The PDK used here is IHP SG13G2 with a modified .lib file: the timing, capacitance and power values were changed, while the .lef, .gds and wire RC files are unchanged. All results below are for the modified .lib, and differ from what the original PDK gives.

`src/rtl/qgemm_clock_pkg.sv`:
```
// rtl/qgemm_clock_pkg.sv - shared constants and helpers for the clock divider/reset sequencer
package qgemm_clock_pkg;

    localparam int DEF_LOCK_CYCLES = 16;
    localparam int DEF_RST_STAGES  = 2;

    // Channel-select width: at least one bit even for a single channel.
    function automatic int ch_width(input int num_ch);
        return (num_ch <= 1) ? 1 : $clog2(num_ch);
    endfunction

endpackage

```
`src/rtl/qgemm_clock_divgen_ch.sv`:
```
// rtl/qgemm_clock_divgen_ch.sv - one divided-clock channel with glitch-free re-division and reset release
//
// Ports:
//   clk, rstnn     reference clock, asynchronous active-low reset
//   locked         lock indicator from the top level
//   relock         soft relock pulse (highest priority)
//   cfg_wr         accepted config write for this channel
//   cfg_div        divisor carried by the write
//   clk_div        registered divided clock (period 2*div)
//   tick           half-period strobe, combinational from registers
//   rstnn_ch       channel reset, released after RST_STAGES ticks
//   pending        a divisor change is waiting for the period end
//   div            active divisor
module qgemm_clock_divgen_ch
    import qgemm_clock_pkg::*;
#(
    parameter int DIV_W      = 8,
    parameter int RESET_DIV  = 1,
    parameter int RST_STAGES = DEF_RST_STAGES
) (
    input  logic             clk,
    input  logic             rstnn,
    input  logic             locked,
    input  logic             relock,
    input  logic             cfg_wr,
    input  logic [DIV_W-1:0] cfg_div,
    output logic             clk_div,
    output logic             tick,
    output logic             rstnn_ch,
    output logic             pending,
    output logic [DIV_W-1:0] div
);

    localparam int REL_W = $clog2(RST_STAGES + 1);
    localparam logic [REL_W-1:0] REL_LAST = REL_W'(RST_STAGES - 1);

    logic [DIV_W-1:0] div_q, div_d;
    logic [DIV_W-1:0] pend_div_q, pend_div_d;
    logic             pending_q, pending_d;
    logic [DIV_W-1:0] cnt_q, cnt_d;
    logic             clk_div_q, clk_div_d;
    logic [REL_W-1:0] rel_cnt_q, rel_cnt_d;
    logic             rstnn_ch_q, rstnn_ch_d;

    logic running;
    logic tick_w;
    logic stopped;

    assign running = locked && (div_q != '0);
    assign tick_w  = running && (cnt_q == div_q - DIV_W'(1));
    // Safe to change the divisor right away: nothing is running, or we are
    // at the very first cycle of a low phase.
    assign stopped = !locked || (div_q == '0) || (!clk_div_q && (cnt_q == '0));

    always_comb begin
        div_d      = div_q;
        pend_div_d = pend_div_q;
        pending_d  = pending_q;
        cnt_d      = cnt_q;
        clk_div_d  = clk_div_q;
        rel_cnt_d  = rel_cnt_q;
        rstnn_ch_d = rstnn_ch_q;

        if (relock) begin
            cnt_d      = '0;
            clk_div_d  = 1'b0;
            rel_cnt_d  = '0;
            rstnn_ch_d = 1'b0;
            pending_d  = 1'b0;
            if (cfg_wr) begin
                div_d = cfg_div;
            end else if (pending_q) begin
                div_d = pend_div_q;
            end
        end else begin
            if (running) begin
                if (tick_w) begin
                    cnt_d = '0;
                    // A pending divisor only lands at the end of a high phase,
                    // so neither phase is ever shortened.
                    if (clk_div_q && pending_q) begin
                        clk_div_d = 1'b0;
                        div_d     = pend_div_q;
                        pending_d = 1'b0;
                    end else begin
                        clk_div_d = !clk_div_q;
                    end
                    if (!rstnn_ch_q) begin
                        if (rel_cnt_q == REL_LAST) begin
                            rstnn_ch_d = 1'b1;
                        end else begin
                            rel_cnt_d = rel_cnt_q + REL_W'(1);
                        end
                    end
                end else begin
                    cnt_d = cnt_q + DIV_W'(1);
                end
            end else if (div_q == '0) begin
                cnt_d     = '0;
                clk_div_d = 1'b0;
            end

            if (cfg_wr) begin
                if (stopped) begin
                    div_d = cfg_div;
                end else begin
                    pend_div_d = cfg_div;
                    pending_d  = 1'b1;
                end
            end
        end
    end

    always_ff @(posedge clk or negedge rstnn) begin
        if (!rstnn) begin
            div_q      <= DIV_W'(RESET_DIV);
            pend_div_q <= '0;
            pending_q  <= 1'b0;
            cnt_q      <= '0;
            clk_div_q  <= 1'b0;
            rel_cnt_q  <= '0;
            rstnn_ch_q <= 1'b0;
        end else begin
            div_q      <= div_d;
            pend_div_q <= pend_div_d;
            pending_q  <= pending_d;
            cnt_q      <= cnt_d;
            clk_div_q  <= clk_div_d;
            rel_cnt_q  <= rel_cnt_d;
            rstnn_ch_q <= rstnn_ch_d;
        end
    end

    assign clk_div  = clk_div_q;
    assign tick     = tick_w;
    assign rstnn_ch = rstnn_ch_q;
    assign pending  = pending_q;
    assign div      = div_q;

endmodule

```
`src/rtl/qgemm_clock_divgen.sv`:
```
// rtl/qgemm_clock_divgen.sv - multi-channel clock divider with lock model and reset sequencer
//
// Ports:
//   clk, rstnn     reference clock, asynchronous active-low reset
//   soft_relock    pulse restarting the lock sequence
//   cfg_valid/ready, cfg_ch, cfg_div   runtime divisor update handshake
//   locked         lock indicator
//   clk_div        divided clocks, one per channel
//   clk_tick       half-period strobes
//   rstnn_ch       per-channel active-low resets
//   cur_div        active divisors, flat, channel 0 in the LSBs
module qgemm_clock_divgen
    import qgemm_clock_pkg::*;
#(
    parameter int NUM_CH      = 3,
    parameter int DIV_W       = 8,
    parameter int RESET_DIV   = 1,
    parameter int LOCK_CYCLES = DEF_LOCK_CYCLES,
    parameter int RST_STAGES  = DEF_RST_STAGES,
    localparam int CH_W       = ch_width(NUM_CH)
) (
    input  logic                    clk,
    input  logic                    rstnn,
    input  logic                    soft_relock,
    input  logic                    cfg_valid,
    output logic                    cfg_ready,
    input  logic [CH_W-1:0]         cfg_ch,
    input  logic [DIV_W-1:0]        cfg_div,
    output logic                    locked,
    output logic [NUM_CH-1:0]       clk_div,
    output logic [NUM_CH-1:0]       clk_tick,
    output logic [NUM_CH-1:0]       rstnn_ch,
    output logic [NUM_CH*DIV_W-1:0] cur_div
);

    localparam int LC_W = $clog2(LOCK_CYCLES);
    localparam logic [LC_W-1:0] LOCK_LAST = LC_W'(LOCK_CYCLES - 1);

    logic [LC_W-1:0]   lock_cnt_q, lock_cnt_d;
    logic              locked_q, locked_d;
    logic [NUM_CH-1:0] pending;
    logic [NUM_CH-1:0] ch_wr;

    always_comb begin
        lock_cnt_d = lock_cnt_q;
        locked_d   = locked_q;
        if (soft_relock) begin
            lock_cnt_d = '0;
            locked_d   = 1'b0;
        end else if (!locked_q) begin
            if (lock_cnt_q == LOCK_LAST) begin
                locked_d = 1'b1;
            end else begin
                lock_cnt_d = lock_cnt_q + LC_W'(1);
            end
        end
    end

    always_ff @(posedge clk or negedge rstnn) begin
        if (!rstnn) begin
            lock_cnt_q <= '0;
            locked_q   <= 1'b0;
        end else begin
            lock_cnt_q <= lock_cnt_d;
            locked_q   <= locked_d;
        end
    end

    // Out-of-range channel selects are always accepted and then dropped.
    always_comb begin
        cfg_ready = 1'b1;
        for (int i = 0; i < NUM_CH; i++) begin
            if (cfg_ch == CH_W'(i)) begin
                cfg_ready = !pending[i];
            end
        end
    end

    for (genvar g = 0; g < NUM_CH; g++) begin : g_ch
        assign ch_wr[g] = cfg_valid && cfg_ready && (cfg_ch == CH_W'(g));

        qgemm_clock_divgen_ch #(
            .DIV_W      (DIV_W),
            .RESET_DIV  (RESET_DIV),
            .RST_STAGES (RST_STAGES)
        ) u_ch (
            .clk      (clk),
            .rstnn    (rstnn),
            .locked   (locked_q),
            .relock   (soft_relock),
            .cfg_wr   (ch_wr[g]),
            .cfg_div  (cfg_div),
            .clk_div  (clk_div[g]),
            .tick     (clk_tick[g]),
            .rstnn_ch (rstnn_ch[g]),
            .pending  (pending[g]),
            .div      (cur_div[g*DIV_W +: DIV_W])
        );
    end

    assign locked = locked_q;

endmodule

```
`config.mk`:
```
export PLATFORM = ihp-sg13g2
export DESIGN_NAME = qgemm_clock_divgen
export DESIGN_NICKNAME = d
export VERILOG_FILES = /design/src/rtl/qgemm_clock_pkg.sv /design/src/rtl/qgemm_clock_divgen_ch.sv /design/src/rtl/qgemm_clock_divgen.sv
export SDC_FILE = /design/constraint.sdc
export NUM_CORES = 1
export LEC_CHECK = 0
export BUFFER_PORTS_ARGS = -buffer_cell sg13g2_buf_4
export CAP_MARGIN = 20
export CELL_PAD_IN_SITES_DETAIL_PLACEMENT = 1
export CELL_PAD_IN_SITES_GLOBAL_PLACEMENT = 1
export CORE_MARGIN = 20
export CORE_UTILIZATION = 48
export DETAILED_ROUTE_END_ITERATION = 10
export LIB_FILES = /design/modified/sg13g2_stdcell_typ_1p20V_25C.lib
export PLACE_DENSITY = 0.8
export SLEW_MARGIN = 20
export SYNTH_ARGS = -nofsm -noshare
export SYNTH_HDL_FRONTEND = slang
export SYNTH_SLANG_ARGS = --single-unit
```
`constraint.sdc`:
```
create_clock -name clk -period 1.9 [get_ports clk]
set_clock_uncertainty 0.05 [all_clocks]
set_input_delay 0.38 -clock clk [delete_from_list [all_inputs] [get_ports clk]]
set_output_delay 0.38 -clock clk [all_outputs]
set_load 0.005 [all_outputs]
```
`ihp-sg13g2_excerpts/config.mk`:
```
# From ihp-sg13g2/config.mk (excerpt)
# The design's config.mk overrides what is set with ?=.
export DONT_USE_CELLS += \
sg13g2_lgcp_1 \
sg13g2_sighold \
sg13g2_slgcp_1 \
sg13g2_dfrbp_2
export MIN_ROUTING_LAYER    ?= Metal2
export MAX_ROUTING_LAYER    ?= Metal5
```
`ihp-sg13g2_excerpts/tech.lef`:
```
# From ihp-sg13g2/lef/sg13g2_tech.lef (excerpt)
LAYER Metal2
  TYPE ROUTING ;
  DIRECTION VERTICAL ;
  PITCH 0.48 ;
  WIDTH 0.20 ;
END Metal2
LAYER Metal3
  TYPE ROUTING ;
  DIRECTION HORIZONTAL ;
  PITCH 0.42 ;
  WIDTH 0.20 ;
END Metal3
LAYER Metal4
  TYPE ROUTING ;
  DIRECTION VERTICAL ;
  PITCH 0.48 ;
  WIDTH 0.20 ;
END Metal4
LAYER Metal5
  TYPE ROUTING ;
  DIRECTION HORIZONTAL ;
  PITCH 0.42 ;
  WIDTH 0.20 ;
END Metal5
# From ihp-sg13g2/lef/sg13g2_stdcell.lef (excerpt)
SITE CoreSite
  CLASS CORE ;
  SIZE 0.48 BY 3.78 ;
END CoreSite
```
`ihp-sg13g2_excerpts/setRC.tcl`:
```
# From ihp-sg13g2/setRC.tcl (excerpt)
# kohm/um and pF/um, for estimates until the routed wires are extracted.
set_layer_rc -layer Metal2 -resistance 2.53519E-03 -capacitance 1.69121E-04
set_layer_rc -layer Metal3 -resistance 1.54329E-03 -capacitance 1.82832E-04
set_layer_rc -layer Metal4 -resistance 6.31424E-04 -capacitance 1.66454E-04
set_layer_rc -layer Metal5 -resistance 6.84051E-04 -capacitance 8.57431E-05
set_wire_rc -signal -resistance 2.07259E-03 -capacitance 1.73072E-04
set_wire_rc -clock -resistance 2.48603E-03 -capacitance 1.44812E-04
```
`ihp-sg13g2_excerpts/modified/cells.lib`:
```
/* modified .lib: these are not the original PDK's values */
/* An excerpt, not the whole library; the values are the modified ones that the flow read. It holds,
   for a selection of cell families, the type with the most total area after synthesis of run 1.
   Some cells of the worst setup path after synthesis of run 1 are included. Delay tables are given
   for some arcs of that path, cut to the rows and columns near its slews and loads. Where several
   tables fit an arc's edges, the slowest sets its delay; tables that set no delay on this path are
   left out. Further tables are examples, with their first few index points only. Everything else is
   left out. */
/* /design/modified/sg13g2_stdcell_typ_1p20V_25C.lib (modified) */
library (sg13g2_stdcell_typ_1p20V_25C) {
  delay_model : table_lookup;
  capacitive_load_unit (1,pf);
  leakage_power_unit : "1pW";
  time_unit : "1ns";
  voltage_unit : "1V";
  nom_voltage : 1.2;
  power_lut_template (POWER_7x7ds1) {
    variable_1 : input_transition_time;
    variable_2 : total_output_net_capacitance;
  }
  lu_table_template (TIMING_DELAY_7x7ds1) {
    variable_1 : input_net_transition;
    variable_2 : total_output_net_capacitance;
  }
  power_lut_template (passive_POWER_7x1ds1) {
    variable_1 : input_transition_time;
  }
  cell (sg13g2_a21oi_1) {
    area : 9.072;
    cell_leakage_power : 43.5013;
    pin (Y) {
      direction : "output";
      function : "!((A1*A2)+B1)";
      internal_power () {
        related_pin : "B1";
        rise_power (POWER_7x7ds1) {
          index_1 ("0.0186, 0.0966");
          index_2 ("0.001, 0.0234");
          values ( \
            "0.00315284, 0.00378189", \
            "0.00306927, 0.00343201" \
          );
        }
      }
    }
    pin (A1) {
      direction : "input";
      capacitance : 0.00210974;
      rise_capacitance : 0.00209014;
      fall_capacitance : 0.00212934;
    }
    pin (A2) {
      direction : "input";
      capacitance : 0.00213464;
      rise_capacitance : 0.00216707;
      fall_capacitance : 0.00210221;
    }
    pin (B1) {
      direction : "input";
      capacitance : 0.0020148;
      rise_capacitance : 0.00206416;
      fall_capacitance : 0.00196545;
    }
  }
  cell (sg13g2_a221oi_1) {
    area : 14.5152;
    pin (Y) {
      direction : "output";
      function : "!((A1*A2)+(B1*B2)+C1)";
      timing () {
        related_pin : "A1";
        timing_sense : negative_unate;
        timing_type : combinational;
        when : "(A2 * B1 * !B2 * !C1)";
        cell_rise (TIMING_DELAY_7x7ds1) {
          index_1 ("0.0186, 0.0966");
          index_2 ("0.001, 0.0234");
          values ( \
            "0.108926, 0.313497", \
            "0.13784, 0.344556" \
          );
        }
      }
    }
    pin (A1) {
      direction : "input";
      capacitance : 0.00207658;
      rise_capacitance : 0.00205887;
      fall_capacitance : 0.00209429;
    }
    pin (A2) {
      direction : "input";
      capacitance : 0.00210173;
      rise_capacitance : 0.00213553;
      fall_capacitance : 0.00206793;
    }
    pin (B1) {
      direction : "input";
      capacitance : 0.00204717;
      rise_capacitance : 0.00204135;
      fall_capacitance : 0.00205299;
    }
    pin (B2) {
      direction : "input";
      capacitance : 0.00211441;
      rise_capacitance : 0.00215967;
      fall_capacitance : 0.00206916;
    }
    pin (C1) {
      direction : "input";
      capacitance : 0.00199913;
      rise_capacitance : 0.00205336;
      fall_capacitance : 0.0019449;
    }
  }
  cell (sg13g2_and2_1) {
    area : 9.072;
    cell_leakage_power : 71.5572;
    pin (X) {
      direction : "output";
      function : "(A*B)";
      timing () {
        related_pin : "A";
        timing_sense : positive_unate;
        timing_type : combinational;
        cell_rise (TIMING_DELAY_7x7ds1) {
          index_1 ("0.0186, 0.0966");
          index_2 ("0.001, 0.0234");
          values ( \
            "0.0643086, 0.13103", \
            "0.0955326, 0.163198" \
          );
        }
      }
    }
    pin (A) {
      direction : "input";
      capacitance : 0.00190692;
      rise_capacitance : 0.00190828;
      fall_capacitance : 0.00190556;
    }
    pin (B) {
      direction : "input";
      capacitance : 0.00190209;
      rise_capacitance : 0.00194212;
      fall_capacitance : 0.00186206;
    }
  }
  cell (sg13g2_buf_1) {
    area : 7.2576;
    cell_leakage_power : 39.7141;
    pin (X) {
      direction : "output";
      function : "A";
      timing () {
        related_pin : "A";
        timing_sense : positive_unate;
        timing_type : combinational;
        cell_rise (TIMING_DELAY_7x7ds1) {
          index_1 ("0.0966, 0.174");
          index_2 ("0.001, 0.0234, 0.039");
          values ( \
            "0.0813148, 0.146243, 0.189017", \
            "0.101712, 0.167363, 0.210056" \
          );
        }
      }
    }
    pin (A) {
      direction : "input";
      capacitance : 0.00203705;
      rise_capacitance : 0.00206346;
      fall_capacitance : 0.00201065;
    }
  }
  cell (sg13g2_dfrbpq_1) {
    area : 48.9888;
    cell_leakage_power : 372.677;
    pin (Q) {
      direction : "output";
      function : "IQ";
      timing () {
        related_pin : "CLK";
        timing_sense : non_unate;
        timing_type : rising_edge;
        cell_fall (TIMING_DELAY_7x7ds1) {
          index_1 ("0.0186, 0.0966");
          index_2 ("0.001, 0.0234");
          values ( \
            "0.124971, 0.169386", \
            "0.155434, 0.199951" \
          );
        }
      }
    }
    pin (CLK) {
      direction : "input";
      capacitance : 0.0026035;
      rise_capacitance : 0.00279119;
      fall_capacitance : 0.00238453;
      internal_power () {
        rise_power (passive_POWER_7x1ds1) {
          index_1 ("0.0186, 0.0966, 0.174");
          values ( \
            "0.0107154, 0.0103407, 0.0103663" \
          );
        }
      }
    }
    pin (D) {
      direction : "input";
      capacitance : 0.00133444;
      rise_capacitance : 0.00132496;
      fall_capacitance : 0.00134394;
    }
    pin (RESET_B) {
      direction : "input";
      capacitance : 0.00478146;
      rise_capacitance : 0.00479079;
      fall_capacitance : 0.00477368;
    }
    ff (IQ,IQN) {
      clear : "RESET_B'";
      clocked_on : "CLK";
      next_state : "D";
    }
  }
  cell (sg13g2_inv_1) {
    area : 5.4432;
    cell_leakage_power : 39.062;
    pin (Y) {
      direction : "output";
      function : "!(A)";
      timing () {
        related_pin : "A";
        timing_sense : negative_unate;
        timing_type : combinational;
        cell_rise (TIMING_DELAY_7x7ds1) {
          index_1 ("0.0186, 0.0966");
          index_2 ("0.001, 0.0234");
          values ( \
            "0.0183026, 0.0755582", \
            "0.0354517, 0.113367" \
          );
        }
      }
    }
    pin (A) {
      direction : "input";
      capacitance : 0.00226529;
      rise_capacitance : 0.00230617;
      fall_capacitance : 0.00222441;
    }
  }
  cell (sg13g2_mux2_1) {
    area : 18.144;
    cell_leakage_power : 96.0722;
    pin (X) {
      direction : "output";
      function : "(!S*A0)+(S*A1)";
      timing () {
        related_pin : "A0";
        timing_sense : positive_unate;
        timing_type : combinational;
        cell_rise (TIMING_DELAY_7x7ds1) {
          index_1 ("0.0186, 0.0966, 0.174");
          index_2 ("0.001, 0.0234, 0.039");
          values ( \
            "0.0769849, 0.1458, 0.189055", \
            "0.111591, 0.18073, 0.22408", \
            "0.13514, 0.20515, 0.248638" \
          );
        }
      }
    }
    pin (A0) {
      direction : "input";
      capacitance : 0.00283616;
      rise_capacitance : 0.00287947;
      fall_capacitance : 0.00279284;
    }
    pin (A1) {
      direction : "input";
      capacitance : 0.0029423;
      rise_capacitance : 0.00298544;
      fall_capacitance : 0.00289917;
    }
    pin (S) {
      direction : "input";
      capacitance : 0.00515132;
      rise_capacitance : 0.00519852;
      fall_capacitance : 0.00510411;
    }
  }
  cell (sg13g2_nand2_1) {
    area : 7.2576;
    cell_leakage_power : 34.9356;
    pin (Y) {
      direction : "output";
      function : "!(A*B)";
    }
    pin (A) {
      direction : "input";
      capacitance : 0.00230874;
      rise_capacitance : 0.00234211;
      fall_capacitance : 0.00227538;
    }
    pin (B) {
      direction : "input";
      capacitance : 0.0023825;
      rise_capacitance : 0.00247682;
      fall_capacitance : 0.00228816;
    }
  }
  cell (sg13g2_nand2b_2) {
    area : 14.5152;
    pin (Y) {
      direction : "output";
      function : "!(!A_N*B)";
      timing () {
        related_pin : "A_N";
        timing_sense : positive_unate;
        timing_type : combinational;
        cell_fall (TIMING_DELAY_7x7ds1) {
          index_1 ("0.0186, 0.0966");
          index_2 ("0.001, 0.0468, 0.078");
          values ( \
            "0.127163, 0.284232, 0.385011", \
            "0.184804, 0.342213, 0.443122" \
          );
        }
      }
    }
    pin (A_N) {
      direction : "input";
      capacitance : 0.00175974;
      rise_capacitance : 0.00178567;
      fall_capacitance : 0.00173382;
    }
    pin (B) {
      direction : "input";
      capacitance : 0.00449253;
      rise_capacitance : 0.0045667;
      fall_capacitance : 0.00441835;
    }
  }
  cell (sg13g2_nor2_1) {
    area : 7.2576;
    cell_leakage_power : 30.6817;
    pin (Y) {
      direction : "output";
      function : "!(A+B)";
    }
    pin (A) {
      direction : "input";
      capacitance : 0.00294946;
      rise_capacitance : 0.00292181;
      fall_capacitance : 0.0029771;
    }
    pin (B) {
      direction : "input";
      capacitance : 0.00283149;
      rise_capacitance : 0.00290299;
      fall_capacitance : 0.00275998;
    }
  }
  cell (sg13g2_nor3_1) {
    area : 9.072;
    pin (Y) {
      direction : "output";
      function : "!(A+B+C)";
      timing () {
        related_pin : "B";
        timing_sense : negative_unate;
        timing_type : combinational;
        cell_rise (TIMING_DELAY_7x7ds1) {
          index_1 ("0.0186, 0.0966");
          index_2 ("0.001, 0.0234");
          values ( \
            "0.10628, 0.402546", \
            "0.14376, 0.445352" \
          );
        }
      }
    }
    pin (A) {
      direction : "input";
      capacitance : 0.00292065;
      rise_capacitance : 0.00288103;
      fall_capacitance : 0.00296027;
    }
    pin (B) {
      direction : "input";
      capacitance : 0.00293159;
      rise_capacitance : 0.00292227;
      fall_capacitance : 0.00294092;
    }
    pin (C) {
      direction : "input";
      capacitance : 0.0028118;
      rise_capacitance : 0.00288689;
      fall_capacitance : 0.0027367;
    }
  }
  cell (sg13g2_o21ai_1) {
    area : 9.072;
    cell_leakage_power : 72.1848;
    pin (Y) {
      direction : "output";
      function : "!((A1+A2)*B1)";
      timing () {
        related_pin : "A2";
        timing_sense : negative_unate;
        timing_type : combinational;
        cell_fall (TIMING_DELAY_7x7ds1) {
          index_1 ("0.0966, 0.174, 0.3294");
          index_2 ("0.001, 0.0234");
          values ( \
            "0.0825866, 0.222738", \
            "0.0993581, 0.260901", \
            "0.119198, 0.322356" \
          );
        }
      }
      internal_power () {
        related_pin : "B1";
        rise_power (POWER_7x7ds1) {
          index_1 ("0.0186, 0.0966");
          index_2 ("0.001, 0.0234, 0.039");
          values ( \
            "0.00165709, 0.00215961, 0.00215215", \
            "0.00150703, 0.00192866, 0.00196679" \
          );
        }
      }
    }
    pin (A1) {
      direction : "input";
      capacitance : 0.0030344;
      rise_capacitance : 0.00311776;
      fall_capacitance : 0.00295103;
    }
    pin (A2) {
      direction : "input";
      capacitance : 0.00300654;
      rise_capacitance : 0.00317479;
      fall_capacitance : 0.00283829;
    }
    pin (B1) {
      direction : "input";
      capacitance : 0.00288867;
      rise_capacitance : 0.00296966;
      fall_capacitance : 0.00280768;
    }
  }
  cell (sg13g2_or3_1) {
    area : 12.7008;
    cell_leakage_power : 73.1538;
    pin (X) {
      direction : "output";
      function : "(A+B+C)";
      timing () {
        related_pin : "A";
        timing_sense : positive_unate;
        timing_type : combinational;
        cell_rise (TIMING_DELAY_7x7ds1) {
          index_1 ("0.0186, 0.0966, 0.174");
          index_2 ("0.001, 0.0234");
          values ( \
            "0.0916701, 0.18772", \
            "0.149728, 0.246337", \
            "0.189199, 0.28736" \
          );
        }
      }
    }
    pin (A) {
      direction : "input";
      capacitance : 0.00246452;
      rise_capacitance : 0.00247457;
      fall_capacitance : 0.00245448;
    }
    pin (B) {
      direction : "input";
      capacitance : 0.00240125;
      rise_capacitance : 0.00243616;
      fall_capacitance : 0.00236634;
    }
    pin (C) {
      direction : "input";
      capacitance : 0.00228293;
      rise_capacitance : 0.00237442;
      fall_capacitance : 0.00219144;
    }
  }
  cell (sg13g2_xnor2_1) {
    area : 14.5152;
    cell_leakage_power : 89.5928;
    pin (Y) {
      direction : "output";
      function : "!(A^B)";
      timing () {
        related_pin : "A";
        timing_sense : non_unate;
        timing_type : combinational;
        cell_rise (TIMING_DELAY_7x7ds1) {
          index_1 ("0.0186, 0.0966");
          index_2 ("0.001, 0.0234, 0.039");
          values ( \
            "0.0826821, 0.283351, 0.420047", \
            "0.124545, 0.332246, 0.469496" \
          );
        }
      }
    }
    pin (A) {
      direction : "input";
      capacitance : 0.00444121;
      rise_capacitance : 0.00446743;
      fall_capacitance : 0.00441499;
    }
    pin (B) {
      direction : "input";
      capacitance : 0.00401976;
      rise_capacitance : 0.00403659;
      fall_capacitance : 0.00400294;
    }
  }
}
```
(results with the modified .lib)
# ---- Word level (Yosys, flattened, before mapping)
# Index checks and enable logic that the tools add are counted.
dict set report totals {
  input_bits 14
  word_cells 229
  reg_bits 92
}
dict set report classes {
  bitwise 4
  reduce_logical 61
  add_sub_neg 10
  n_eq_ne 23
  mux 108
}
# op count
set op_table {}
lappend op_table {{2-to-1 mux 8 bit} 36}
lappend op_table {{2-to-1 mux 1 bit} 54}
lappend op_table {{zero test 8 bit} 6}
lappend op_table {{2-to-1 mux 2 bit} 15}
lappend op_table {{adder 8 x 1 -> 8 bit, second input constant} 3}
lappend op_table {{equality test 8 bit} 3}
lappend op_table {{nonzero test 8 bit} 3}
lappend op_table {{subtractor 8 x 1 -> 8 bit, second input constant} 3}
lappend op_table {{logical AND 1 bit} 16}
lappend op_table {{inequality test 2 bit, second input constant} 8}
lappend op_table {{AND reduction 2 bit} 7}
lappend op_table {{2-to-1 mux 4 bit} 3}
lappend op_table {{AND reduction 4 bit} 3}
lappend op_table {{nonzero test 2 bit} 6}
lappend op_table {{inequality test 3 x 1 -> 1 bit, second input constant} 3}
lappend op_table {{inequality test 3 x 2 -> 1 bit, second input constant} 3}
lappend op_table {{AND reduction 3 bit} 3}
lappend op_table {{nonzero test 3 bit} 3}
lappend op_table {{equality test 2 x 1 -> 1 bit, second input constant} 4}
lappend op_table {{zero test 1 bit} 7}
lappend op_table {{adder 2 x 1 -> 2 bit, second input constant} 3}
lappend op_table {{logical OR 1 bit} 6}
lappend op_table {{adder 4 x 1 -> 4 bit, second input constant} 1}
lappend op_table {{equality test 4 bit, second input constant} 1}
lappend op_table {{3 further kinds} 6}

# ---- Logic depth before layout (Yosys ltp)
# Gate-level depths: netlist of run 1.
dict set report depth {
  word_depth 8
  depth_mapped 11
  depth_no_buf 8
}

# ---- By module
# From an unflattened synthesis of run 1, not the netlist that was laid out.
dict set report hier_totals {
  hier_cells 791
  hier_area_um2 11248.7
}
# module seq_area_each_um2 instances cells_each area_each_um2
set modules_own_cells {}
lappend modules_own_cells {qgemm_clock_divgen_ch 1420.7 3 253 3585.1}
lappend modules_own_cells {qgemm_clock_divgen 244.9 1 32 493.5}

# ---- Least setup slack after synthesis of run 1
# OpenSTA, ideal clock, no wires.
dict set report synth_timing {
  path_type {flip-flop to output port}
  startpoint {register g_ch[0].u_ch.div_q[1]}
  endpoint {output port clk_tick[0]}
  required_ps 1470
  stages_incl_launch_ff 11
  n_path_buf 4
  t_arrival_ps 1341
  slack_ps 129
  path_cell_list {dfrbpq_1 -> buf_8 -> nand2b_2 -> nor3_1 -> o21ai_1 -> a221oi_1 -> buf_2 -> and2_1 -> buf_8 -> nor2b_1 -> buf_1}
}
dict set report synth_via {
  elab_chain_cells 3
  elab_cells_between_ends 5
}
# element line_no
set synth_lines {}
lappend synth_lines {{from (decl)} qgemm_clock_divgen_ch.sv:37} ;# logic [DIV_W-1:0] div_q, div_d;
lappend synth_lines {{from (signal assigned)} qgemm_clock_divgen_ch.sv:116} ;# div_q <= DIV_W'(RESET_DIV);
lappend synth_lines {{from (signal assigned)} qgemm_clock_divgen_ch.sv:124} ;# div_q <= div_d;
lappend synth_lines {{subtractor 8 x 1 -> 8 bit or nonzero test 8 bit (tied branches)} {qgemm_clock_divgen_ch.sv:50, qgemm_clock_divgen_ch.sv:49}}
lappend synth_lines {{equality test 8 bit or logical AND 1 bit (tied branches)} {qgemm_clock_divgen_ch.sv:50, qgemm_clock_divgen_ch.sv:49}}
lappend synth_lines {{logical AND 1 bit (*)} qgemm_clock_divgen_ch.sv:50} ;# assign tick_w = running && (cnt_q == div_q - DIV_W'(1));
lappend synth_lines {{to (decl)} qgemm_clock_divgen.sv:31} ;# output logic [NUM_CH-1:0] clk_tick,
# Every way passes the cells marked *; elsewhere a longest branch is shown, timed or not.

# ---- Final worst setup path of run 1
dict set report layout_timing {
  startpoint {register g_ch[1].u_ch.div_q[0]}
  endpoint {output port clk_tick[1]}
}
dict set report layout_via {
  elab_chain_cells 3
  elab_cells_between_ends 5
}
# element line_no
set layout_lines {}
lappend layout_lines {{from (decl)} qgemm_clock_divgen_ch.sv:37}
lappend layout_lines {{from (signal assigned)} qgemm_clock_divgen_ch.sv:116}
lappend layout_lines {{from (signal assigned)} qgemm_clock_divgen_ch.sv:124}
lappend layout_lines {{subtractor 8 x 1 -> 8 bit or nonzero test 8 bit (tied branches)} {qgemm_clock_divgen_ch.sv:50, qgemm_clock_divgen_ch.sv:49}}
lappend layout_lines {{equality test 8 bit or logical AND 1 bit (tied branches)} {qgemm_clock_divgen_ch.sv:50, qgemm_clock_divgen_ch.sv:49}}
lappend layout_lines {{logical AND 1 bit (*)} qgemm_clock_divgen_ch.sv:50}
# Marks and branches as above.

# ---- Use of the excerpt's cells after synthesis of run 1
# cell_type count total_area_um2
set synth_cells_by_type {}
lappend synth_cells_by_type {dfrbpq_1 92 4507.0}
lappend synth_cells_by_type {o21ai_1 81 734.8}
lappend synth_cells_by_type {a21oi_1 71 644.1}
lappend synth_cells_by_type {nand2_1 77 558.8}
lappend synth_cells_by_type {buf_1 60 435.5}
lappend synth_cells_by_type {a221oi_1 26 377.4}
lappend synth_cells_by_type {nor2_1 51 370.1}
lappend synth_cells_by_type {inv_1 63 342.9}
lappend synth_cells_by_type {nor3_1 33 299.4}
lappend synth_cells_by_type {xnor2_1 20 290.3}
lappend synth_cells_by_type {mux2_1 12 217.7}
lappend synth_cells_by_type {and2_1 20 181.4}
lappend synth_cells_by_type {or3_1 5 63.5}
lappend synth_cells_by_type {nand2b_2 2 29.0}
lappend synth_cells_by_type {{other types (21)} 182 2038.5}
lappend synth_cells_by_type {{all cells} 795 11090.6}

# ---- Slew, load and delay along the worst setup path after synthesis of run 1
# OpenSTA, ideal clock, no wires.
dict set report synth_path_start {
  path_type {flip-flop to output port}
  launch_clock_arrival_ns 0.0000
}
# cell_type pins edges in_slew_ns fanout load_pF arc_delay_ns out_arrival_ns
set synth_arcs {}
lappend synth_arcs {dfrbpq_1 CLK->Q rise->fall 0.0000 2 0.0126 0.1407 0.1407}
lappend synth_arcs {buf_8 A->X fall->fall 0.0386 6 0.0164 0.0765 0.2171}
lappend synth_arcs {nand2b_2 A_N->Y fall->fall 0.0220 4 0.0107 0.1630 0.3801}
lappend synth_arcs {nor3_1 B->Y fall->rise 0.0760 1 0.0032 0.1630 0.5431}
lappend synth_arcs {o21ai_1 A2->Y rise->fall 0.1278 1 0.0021 0.0966 0.6397}
lappend synth_arcs {a221oi_1 A1->Y fall->rise 0.0494 1 0.0024 0.1332 0.7729}
lappend synth_arcs {buf_2 A->X rise->rise 0.1032 9 0.0177 0.1191 0.8920}
lappend synth_arcs {and2_1 A->X rise->rise 0.0491 1 0.0078 0.0970 0.9890}
lappend synth_arcs {buf_8 A->X rise->rise 0.0447 9 0.0183 0.0738 1.0628}
lappend synth_arcs {nor2b_1 B_N->Y rise->rise 0.0234 4 0.0082 0.1732 1.2360}
lappend synth_arcs {buf_1 A->X rise->rise 0.1406 1 0.0050 0.1046 1.3406}
dict set report synth_path_end {
  t_arrival_ns 1.3406
  required_ns 1.4700
  slack_ns 0.1294
}

(results with the modified .lib)
==> results.toml, run 1 <==
[outcome]
status = "finished, violations left"
violations = "fanout limit, setup timing"

[logic_synthesis]
synthXorXnorAreaFrac_pct = 3.93
ys_top_cells_by_area = "dfrbpq_1, o21ai_1, a21oi_1"
yosys_warnings = 1
syn_inst = 795
synth_comb_area_leader = "simple AND/OR/NAND/NOR gates"
synth-simple-area-share_pct = 24.1
ys_seq_area_share_pct = 40.6
syn_nets = 809
synth_flop_cell = "dfrbpq_1"
ys_types = 35
ys_ff_latch = 92
synth_top_cell_by_area = "dfrbpq_1"
synth_area_um2 = 11100
synth_compound_area_share_pct = 20.1
avgSynthCellArea_um2 = 14.0
netlist.area_leader.share_pct = 40.6
synthMuxAreaShare_pct = 1.96

[sta]
drv_fanout = 1
period_needed_ns = 2.24
rsz0062_at_grt = "yes"
timing.slew.headroom_pct = 83.2
worst_pin_slew_ns = 0.421
slew_viol_final = 0
hold_viol = 0
fin_crit_sh_pct = 118
finalWorstSetupSlack_ns = -0.340
max_freq_mhz = 446
setup_viol = 31

[die]
die-area_um2 = 36900
dieHeight_um = 192
die_w_um = 192
core-area_um2 = 22400
initial_core_util_pct = 49.6
num_rows = 39
nWellTaps = 0
io_pins = 49

[global_route]
gr-total-overflow = 0
grt_max_degree = 17
grt_pass1_vias = 6243
antenna_found_initial = 0
grt_util_all_layers_pct = 10.6
grt_pass1_wl_mm = 44.5

[final_layout]
area_growth_syn_to_layout_pct = 18.5
n_antenna_cell = 0
final_common_cell = "buf_1"
final_util_pct = 58.8
layout_common_cells = "buf_1, dfrbpq_1, o21ai_1"
drive_gt1_share_pct = 13.6
nFillCells = 1563
nets = 933
multi_input_area_um2 = 5670
fin_area_um2 = 13100
regArea_um2 = 4520

[routing]
wl_metal2_mm = 15.5
ant_nets = 0
dr.pass1.iters = 5
topRoutingLayerUsed = "Metal5"
wl_per_cell_um = 31.5
wl_metal4_mm = 1.77
vias = 6380
routed_wl_mm = 29.1
vias_per_cell = 6.93
metal3_length_mm = 11.8
drtIter0Drc = 505
drc = 0

[pwr]
peakVddDrop_uv = 8570
p_leak_nw = 308
p_per_area_nw_per_um2 = 445

[cts]
ctsRootBufferMaster = "buf_8"
clk_pin_slew_ns = 0.03
hold_buffers = 0
clk_latency_ns = 0.28
numCtsBuffers = 17
cts.sinks = 92
htree_levels = 4
cts_buffer_depth = 2
cts_tree = "built"

[setup_path]
worst-path-max-fanout = 6
path_class = "flop to output port"
crit_chain = "nor2b_2 -> nand4_1 -> nand4_1 -> nor4_2 -> buf_1 -> nand3_1 -> inv_2 -> buf_8"
arrival_ns = 1.81
required_ns = 1.47
cp-start-kind = "flop"
cpMaxStageDelayCell = "nor4_2"
cp_slowest_stage_delay_ns = 0.34
cpMostUsedCell = "nand4_1"
end_kind = "output port"

[flow_run]
cap_violations = 0

[placement]
gp_congestion = 0.520
portBuffers = 48
placed_cell_area_um2 = 11800
place_hpwl_mm = 20.9

[worst_hold_path]
hp-class = "flop to flop"
-- power by group --
group / switching, mW / internal, mW / total (mW)
sequential: 0.0776 / 2.65 / 2.73
clock: 0.571 / 1.75 / 2.32
combinational: 0.367 / 0.422 / 0.789
total: 1.02 / 4.83 / 5.84
-- layer usage --
metal / up-vias / GRT usage [%]
Metal1: 3063 / -
Metal3: 281 / 15.0
Metal2: 3034 / 28.3
Metal4: 2 / 0.477
Metal5: - / 0
-- Yosys cell counts (10+ instances only) --
cell type	count
a21o_1	15
a21oi_1	71
a221oi_1	26
a22oi_1	23
and2_1	20
and3_1	11
buf_1	60
buf_2	13
dfrbpq_1	92
inv_1	63
mux2_1	12
nand2_1	77
nand2b_1	12
nand3_1	28
nand4_1	14
nor2_1	51
nor2b_1	17
nor3_1	33
o21ai_1	81
xnor2_1	20
xor2_1	10
-- through the flow --
| step | instances | hold WS (ns) | setup slack (ns) | power, mW | setup TNS (ns) |
|---|---|---|---|---|---|
| final | 921 | 0.215 | -0.340 | 5.84 | -2.06 |
| after global routing | 921 | 0.211 | -0.398 | 6.02 | -6.96 |
| after CTS | 906 | 0.203 | -0.126 | 5.83 | -0.327 |
| after detailed placement | 855 | 0.207 | -0.0152 | 3.45 | -0.0414 |
| after global placement | 855 | 0.196 | 0.0212 | 3.41 | 0 |
| after floorplan | 795 | 0.185 | 0.129 | 3.10 | 0 |
-- path summary, 6_finish.rpt --
| kind | from | depth (start not counted) | slack, ns | endpoint |
|---|---|---|---|---|
| max | g_ch[1].u_ch.div[0] | 8 | -0.34 | clk_tick[1] |
| min in group asynchronous | rstnn | 1 | 0.25 | g_ch[2].u_ch.div[7] |
| min reg2reg | g_ch[2].u_ch.rel_cnt_q[1] | 2 | 0.21 | g_ch[2].u_ch.rel_cnt_q[1] |
| max in group asynchronous | rstnn | 3 | 1.03 | g_ch[0].u_ch.cnt_q[4] |
| min | g_ch[2].u_ch.rel_cnt_q[1] | 2 | 0.21 | g_ch[2].u_ch.rel_cnt_q[1] |
| max reg2reg | g_ch[2].u_ch.div[1] | 11 | -0.11 | g_ch[2].u_ch.div[2] |
-- logic make-up after synthesis --
group,count (synthesis)
and+or+nand+nor,299
xor gates and xnor gates,30
AOI/OAI and AO/OA,218
muxes,12
buffers and inverters,144
DFF,92
-- repair_timing --
item / CTS / global route
resized for setup: 23 / 28
endpoints found under the setup margin: 24 / 64
setup buffers: 30 / 25
pin swaps: 22 / 27
-- sequential cells by signal (all words and copies together), names as in the netlist --
register / cells
locked: 1
g_ch.u_ch.rstnn_ch: 3
g_ch.u_ch.clk_div: 3
g_ch.u_ch.pend_div_q: 24
lock_cnt_q: 4
g_ch.u_ch.cnt_q: 24
g_ch.u_ch.pending: 3
g_ch.u_ch.div: 24
g_ch.u_ch.rel_cnt_q: 6
-- worst max-delay path: cells and delay by family, from the launching register on --
kind          cells  cell delay, ns
simple gates      5            1.09
buf+inv           3            0.28
flops             1            0.15
-- cell type report --
cell class,instances,share of cell area (%)
multi-input combinational,559,43.1
sequential,92,34.4
timing repair buffer,185,13.8
clock buffer,21,5.98
inverter,64,2.67
No activity file was read; power rests on OpenSTA's default activity.
==> run 2, diff against run 1 <==
clock period = 2.5 ns   (was 1.9 ns; I/O delays follow)
(results with the modified .lib)
==> run 2 against run 1 <==
Against the previous run:
- the flow finishes with violations (fanout limit)
- highest routed layer unchanged
- non-clock buffer count is 71 lower
- design area shrank 5.7%
- worst hold slack got worse by 0.0019 ns
- setup slack improved by 0.47 ns
- clock-buffer cell count unchanged
- sequential power down 23%
- core utilization shrank 3.3 points
- global-route usage fell by 0.29 points
- critical path depth is 1 lower
- flip-flop and latch count stayed put
- critical endpoint is now clk_tick[0]
- routed wire length decreased by 5.4%
- sequential share of layout area rose by 2.0 points
==> results.toml, run 2 (synthesis gave the netlist of run 1 again) <==
[cts]
cts.sinks = 92
cts_tree = "built"
htree_levels = 4
numCtsBuffers = 17
ctsRootBufferMaster = "buf_8"
clk_pin_slew_ns = 0.03
hold_buffers = 0
clk_latency_ns = 0.28
cts_buffer_depth = 2

[pwr]
total_power_mw = 4.36
p_per_area_nw_per_um2 = 352
p_leak_nw = 346
peakVddDrop_uv = 6550

[final_layout]
final_common_cell = "dfrbpq_1"
drive_gt1_share_pct = 9.88
final_util_pct = 55.4
n_antenna_cell = 0
final_cells = 850
fin_area_um2 = 12400
layout_common_cells = "dfrbpq_1, o21ai_1, nand2_1"
area_growth_syn_to_layout_pct = 11.7
nets = 862

[global_route]
grt_max_degree = 17
gr-total-overflow = 0
grt_pass1_wl_mm = 43.1
grt_util_all_layers_pct = 10.3
antenna_found_initial = 0
grt_pass1_vias = 6006

[sta]
max_freq_mhz = 422
period_needed_ns = 2.37
hold_viol = 0
drv_fanout = 1
timing.slew.headroom_pct = 82.3
setup_viol = 0
fin_crit_sh_pct = 94.9
finalWorstSetupSlack_ns = 0.128
slew_viol_final = 0
worst_pin_slew_ns = 0.443

[placement]
place_hpwl_mm = 21.0
dp_slack_ns = 0.291
portBuffers = 48
placedCellCount = 826
placed_cell_area_um2 = 11600
gp_congestion = 0.527

[routing]
metal3_length_mm = 11.7
wl_metal4_mm = 1.28
drtIter0Drc = 493
wl_per_cell_um = 32.3
ant_nets = 0
dr.pass1.iters = 5
vias_per_cell = 7.10
vias = 6033
drc = 0
wl_metal2_mm = 14.4
routed_wl_mm = 27.5
topRoutingLayerUsed = "Metal5"

[setup_path]
required_ns = 1.95
end_kind = "output port"
arrival_ns = 1.82
worst-path-max-fanout = 7
cp-start-kind = "flop"
path_class = "flop to output port"

[flow_run]
cap_violations = 0

[die]
die_w_um = 192
io_pins = 49
core-area_um2 = 22400
nWellTaps = 0
die-area_um2 = 36900
dieHeight_um = 192
initial_core_util_pct = 49.6
num_rows = 39

[worst_hold_path]
hp-class = "flop to flop"

[outcome]
status = "finished, violations left"
violations = "fanout limit"
run 2: cell count changes in the layout (fill, tap and decap cells not counted), sizes merged:
cell / previous run / this run
buf: 206 / 135
run 2: worst paths after layout:
path                                      startpoint                         to  slack [ns]  depth (start not counted)
max                              g_ch[0].u_ch.div[1]                clk_tick[0]        0.13                          7
min                        g_ch[1].u_ch.rel_cnt_q[1]  g_ch[1].u_ch.rel_cnt_q[1]        0.21                          2
min in group asynchronous                      rstnn        g_ch[1].u_ch.div[5]        0.37                          1
max in group asynchronous                      rstnn      g_ch[0].u_ch.cnt_q[0]        1.42                          4
min reg2reg                g_ch[1].u_ch.rel_cnt_q[1]  g_ch[1].u_ch.rel_cnt_q[1]        0.21                          2
max reg2reg                      g_ch[0].u_ch.div[1]        g_ch[0].u_ch.div[6]        0.39                          8
run 2: final cells by class:
| cell class | count | area, um2 |
|---|---|---|
| Fill cell | 1537 | 9970 |
| Multi-Input combinational cell | 559 | 5570 |
| Sequential cell | 92 | 4510 |
| Timing Repair Buffer | 114 | 1180 |
| Clock buffer | 21 | 786 |
| Inverter | 64 | 350 |
run 2: timing repair:
action	in CTS	in global routing
endpoints found under the hold margin	0	0
resized for setup	1	2
pin swaps	0	5
cloned	0	0
setup buffers	0	3
setup endpoints to repair	1	3
run 2: where the power goes:
| part | switching, mW | internal [mW] |
|---|---|---|
| logic | 0.222 | 0.275 |
| registers | 0.0840 | 2.01 |
| clock network | 0.438 | 1.33 |
run 2: worst max-delay path: stages, from the launching register on:
cell	delay (ns)
dfrbpq_1	0.19
nand2b_2	0.23
nor3_1	0.23
o21ai_1	0.13
a221oi_1	0.21
and2_1	0.14
nor2b_2	0.25
buf_4	0.16
run 2: metrics by stage:
stage                     hold WS (ns)  setup TNS [ns]
final                            0.213               0
after CTS                        0.215               0
after detailed placement         0.210               0
after global placement           0.198               0
after floorplan                  0.185               0
after global routing             0.234         -0.0479
run 2: layer usage:
metal / vias up / track usage, %
Metal1: 2915 / -
Metal2: 2883 / 27.3
Metal3: 228 / 15.0
Metal4: 7 / 0.171
Metal5: - / 0
==> run 3, diff against run 2 <==
MAX_ROUTING_LAYER = Metal4   (was unset)
(results with the modified .lib)
==> run 3 against run 2 <==
Against the previous run:
- the run still ends with fanout limit unresolved
- clock power is essentially flat
- setup slack lost 0.010 ns
- worst hold slack better by 0.0022 ns
- design area stayed put
- register-to-register slack barely moved
- clock-buffer cell count is the same
- total power hardly changed
- critical endpoint unchanged
- flip-flop and latch count unchanged
- global-route usage rose by 4.0 points
- die area did not move
- non-clock buffer count unchanged
- combinational power about the same
==> results.toml, run 3 (synthesis gave the netlist of run 1 again) <==
[outcome]
status = "finished, violations left"
violations = "fanout limit"

[pwr]
peakVddDrop_uv = 6550
p_leak_nw = 346
p_per_area_nw_per_um2 = 352

[global_route]
grt_max_degree = 17
grt_pass1_wl_mm = 43.1
antenna_found_initial = 0
grt_util_all_layers_pct = 14.2
grt_pass1_vias = 6036
gr-total-overflow = 0

[final_layout]
nFillCells = 1537
fin_area_um2 = 12400
final_cells = 850
nets = 862
multi_input_area_um2 = 5570
area_growth_syn_to_layout_pct = 11.7
regArea_um2 = 4510
layout_common_cells = "dfrbpq_1, o21ai_1, nand2_1"
drive_gt1_share_pct = 9.88
final_common_cell = "dfrbpq_1"
n_antenna_cell = 0

[setup_path]
end_kind = "output port"
worst-path-max-fanout = 7
cpMaxStageDelayCell = "nor2b_2"
cp-start-kind = "flop"
timing.rr.start = "g_ch[1].u_ch.div[0]"
r2r_cells = 10
cp_slowest_stage_delay_ns = 0.27
required_ns = 1.95
crit_chain = "nand2b_2 -> nor3_1 -> o21ai_1 -> a221oi_1 -> and2_1 -> nor2b_2 -> buf_4"
path_class = "flop to output port"
r2r-end = "g_ch[1].u_ch.cnt_q[5]"
regToRegSetupSlack_ns = 0.38
arrival_ns = 1.83

[placement]
placed_cell_area_um2 = 11600
place_hpwl_mm = 21.0
dp_slack_ns = 0.291
gp_congestion = 0.653
portBuffers = 48
placedCellCount = 826

[sta]
worst_pin_slew_ns = 0.439
period_needed_ns = 2.38
drv_fanout = 1
slew_viol_final = 0
hold_slack_ns = 0.215
max_freq_mhz = 420
fin_crit_sh_pct = 95.3
setup_viol = 0
timing.slew.headroom_pct = 82.5
hold_viol = 0
finalWorstSetupSlack_ns = 0.118

[routing]
vias = 6008
dr.pass1.iters = 5
vias_per_cell = 7.07
wl_metal4_mm = 1.35
metal3_length_mm = 11.7
wl_per_cell_um = 32.3
wl_metal2_mm = 14.4
ant_nets = 0
drc = 0
routed_wl_mm = 27.5
drtIter0Drc = 450

[cts]
numCtsBuffers = 17
cts_buffer_depth = 2
ctsRootBufferMaster = "buf_8"
clk_pin_slew_ns = 0.03
cts_tree = "built"
hold_buffers = 0
clk_latency_ns = 0.29
htree_levels = 4
cts.sinks = 92

[die]
nWellTaps = 0
die_w_um = 192
dieHeight_um = 192
die-area_um2 = 36900
core-area_um2 = 22400
io_pins = 49
num_rows = 39
initial_core_util_pct = 49.6

[flow_run]
cap_violations = 0

[worst_hold_path]
whs_path_depth = 2
hold_start = "g_ch[1].u_ch.rel_cnt_q[1]"
min_to = "g_ch[1].u_ch.rel_cnt_q[1]"
hp-class = "flop to flop"
-- run 3: report_power, final --
part	switching [mW]	internal, mW	total, mW
clock network	0.435	1.33	1.77
logic	0.222	0.275	0.497
registers	0.0839	2.01	2.10
-- run 3: repair_timing --
| action | in CTS | in global routing |
|---|---|---|
| setup buffers | 0 | 3 |
| setup endpoints to repair | 1 | 3 |
| pin swaps | 0 | 5 |
| resized for setup | 1 | 2 |
-- run 3: worst max-delay path: cells and delay by family (launching register included) --
family,cells,cell delay [ns]
and+or+nand+nor,4,0.87
AOI/OAI and AO/OA,2,0.34
DFF,1,0.18
buffers and inverters,1,0.16
-- run 3: per-layer routing --
metal,vias up,track usage [%],share of wire (%)
Metal5,-,-,0
Metal1,2921,-,-
Metal2,2853,27.2,53
Metal4,0,0.171,4.9
Metal3,234,15.1,43
-- run 3: stage by stage --
| stage | setup TNS (ns) | util, % | total power [mW] |
|---|---|---|---|
| after CTS | 0 | 55.3 | 4.37 |
| after floorplan | 0 | - | 2.36 |
| after global placement | 0 | 51.7 | 2.57 |
| after global routing | -0.0471 | 55.4 | 4.49 |
| final | 0 | 55.4 | 4.36 |
| after detailed placement | 0 | 51.7 | 2.60 |
-- run 3: how the worst max path moves through the flow --
| stage | startpoint | to | depth (start not counted) |
|---|---|---|---|
| final | g_ch[0].u_ch.div[1] | clk_tick[0] | 7 |
| after global routing | g_ch[0].u_ch.div[5] | clk_tick[0] | 7 |
| after CTS | g_ch[1].u_ch.div[2] | clk_tick[1] | 8 |
| after detailed placement | g_ch[0].u_ch.div[1] | clk_tick[0] | 7 |
| after global placement | g_ch[0].u_ch.div[1] | clk_tick[0] | 7 |
| after floorplan | g_ch[0].u_ch.div[1] | clk_tick[0] | 10 |
-- run 3: area by class of cell --
class / count / area share [%]
clock buffers: 21 / 6.34
inverters: 64 / 2.83
multi-input cells: 559 / 44.9
flip-flops and latches: 92 / 36.4
repair buffers: 114 / 9.53
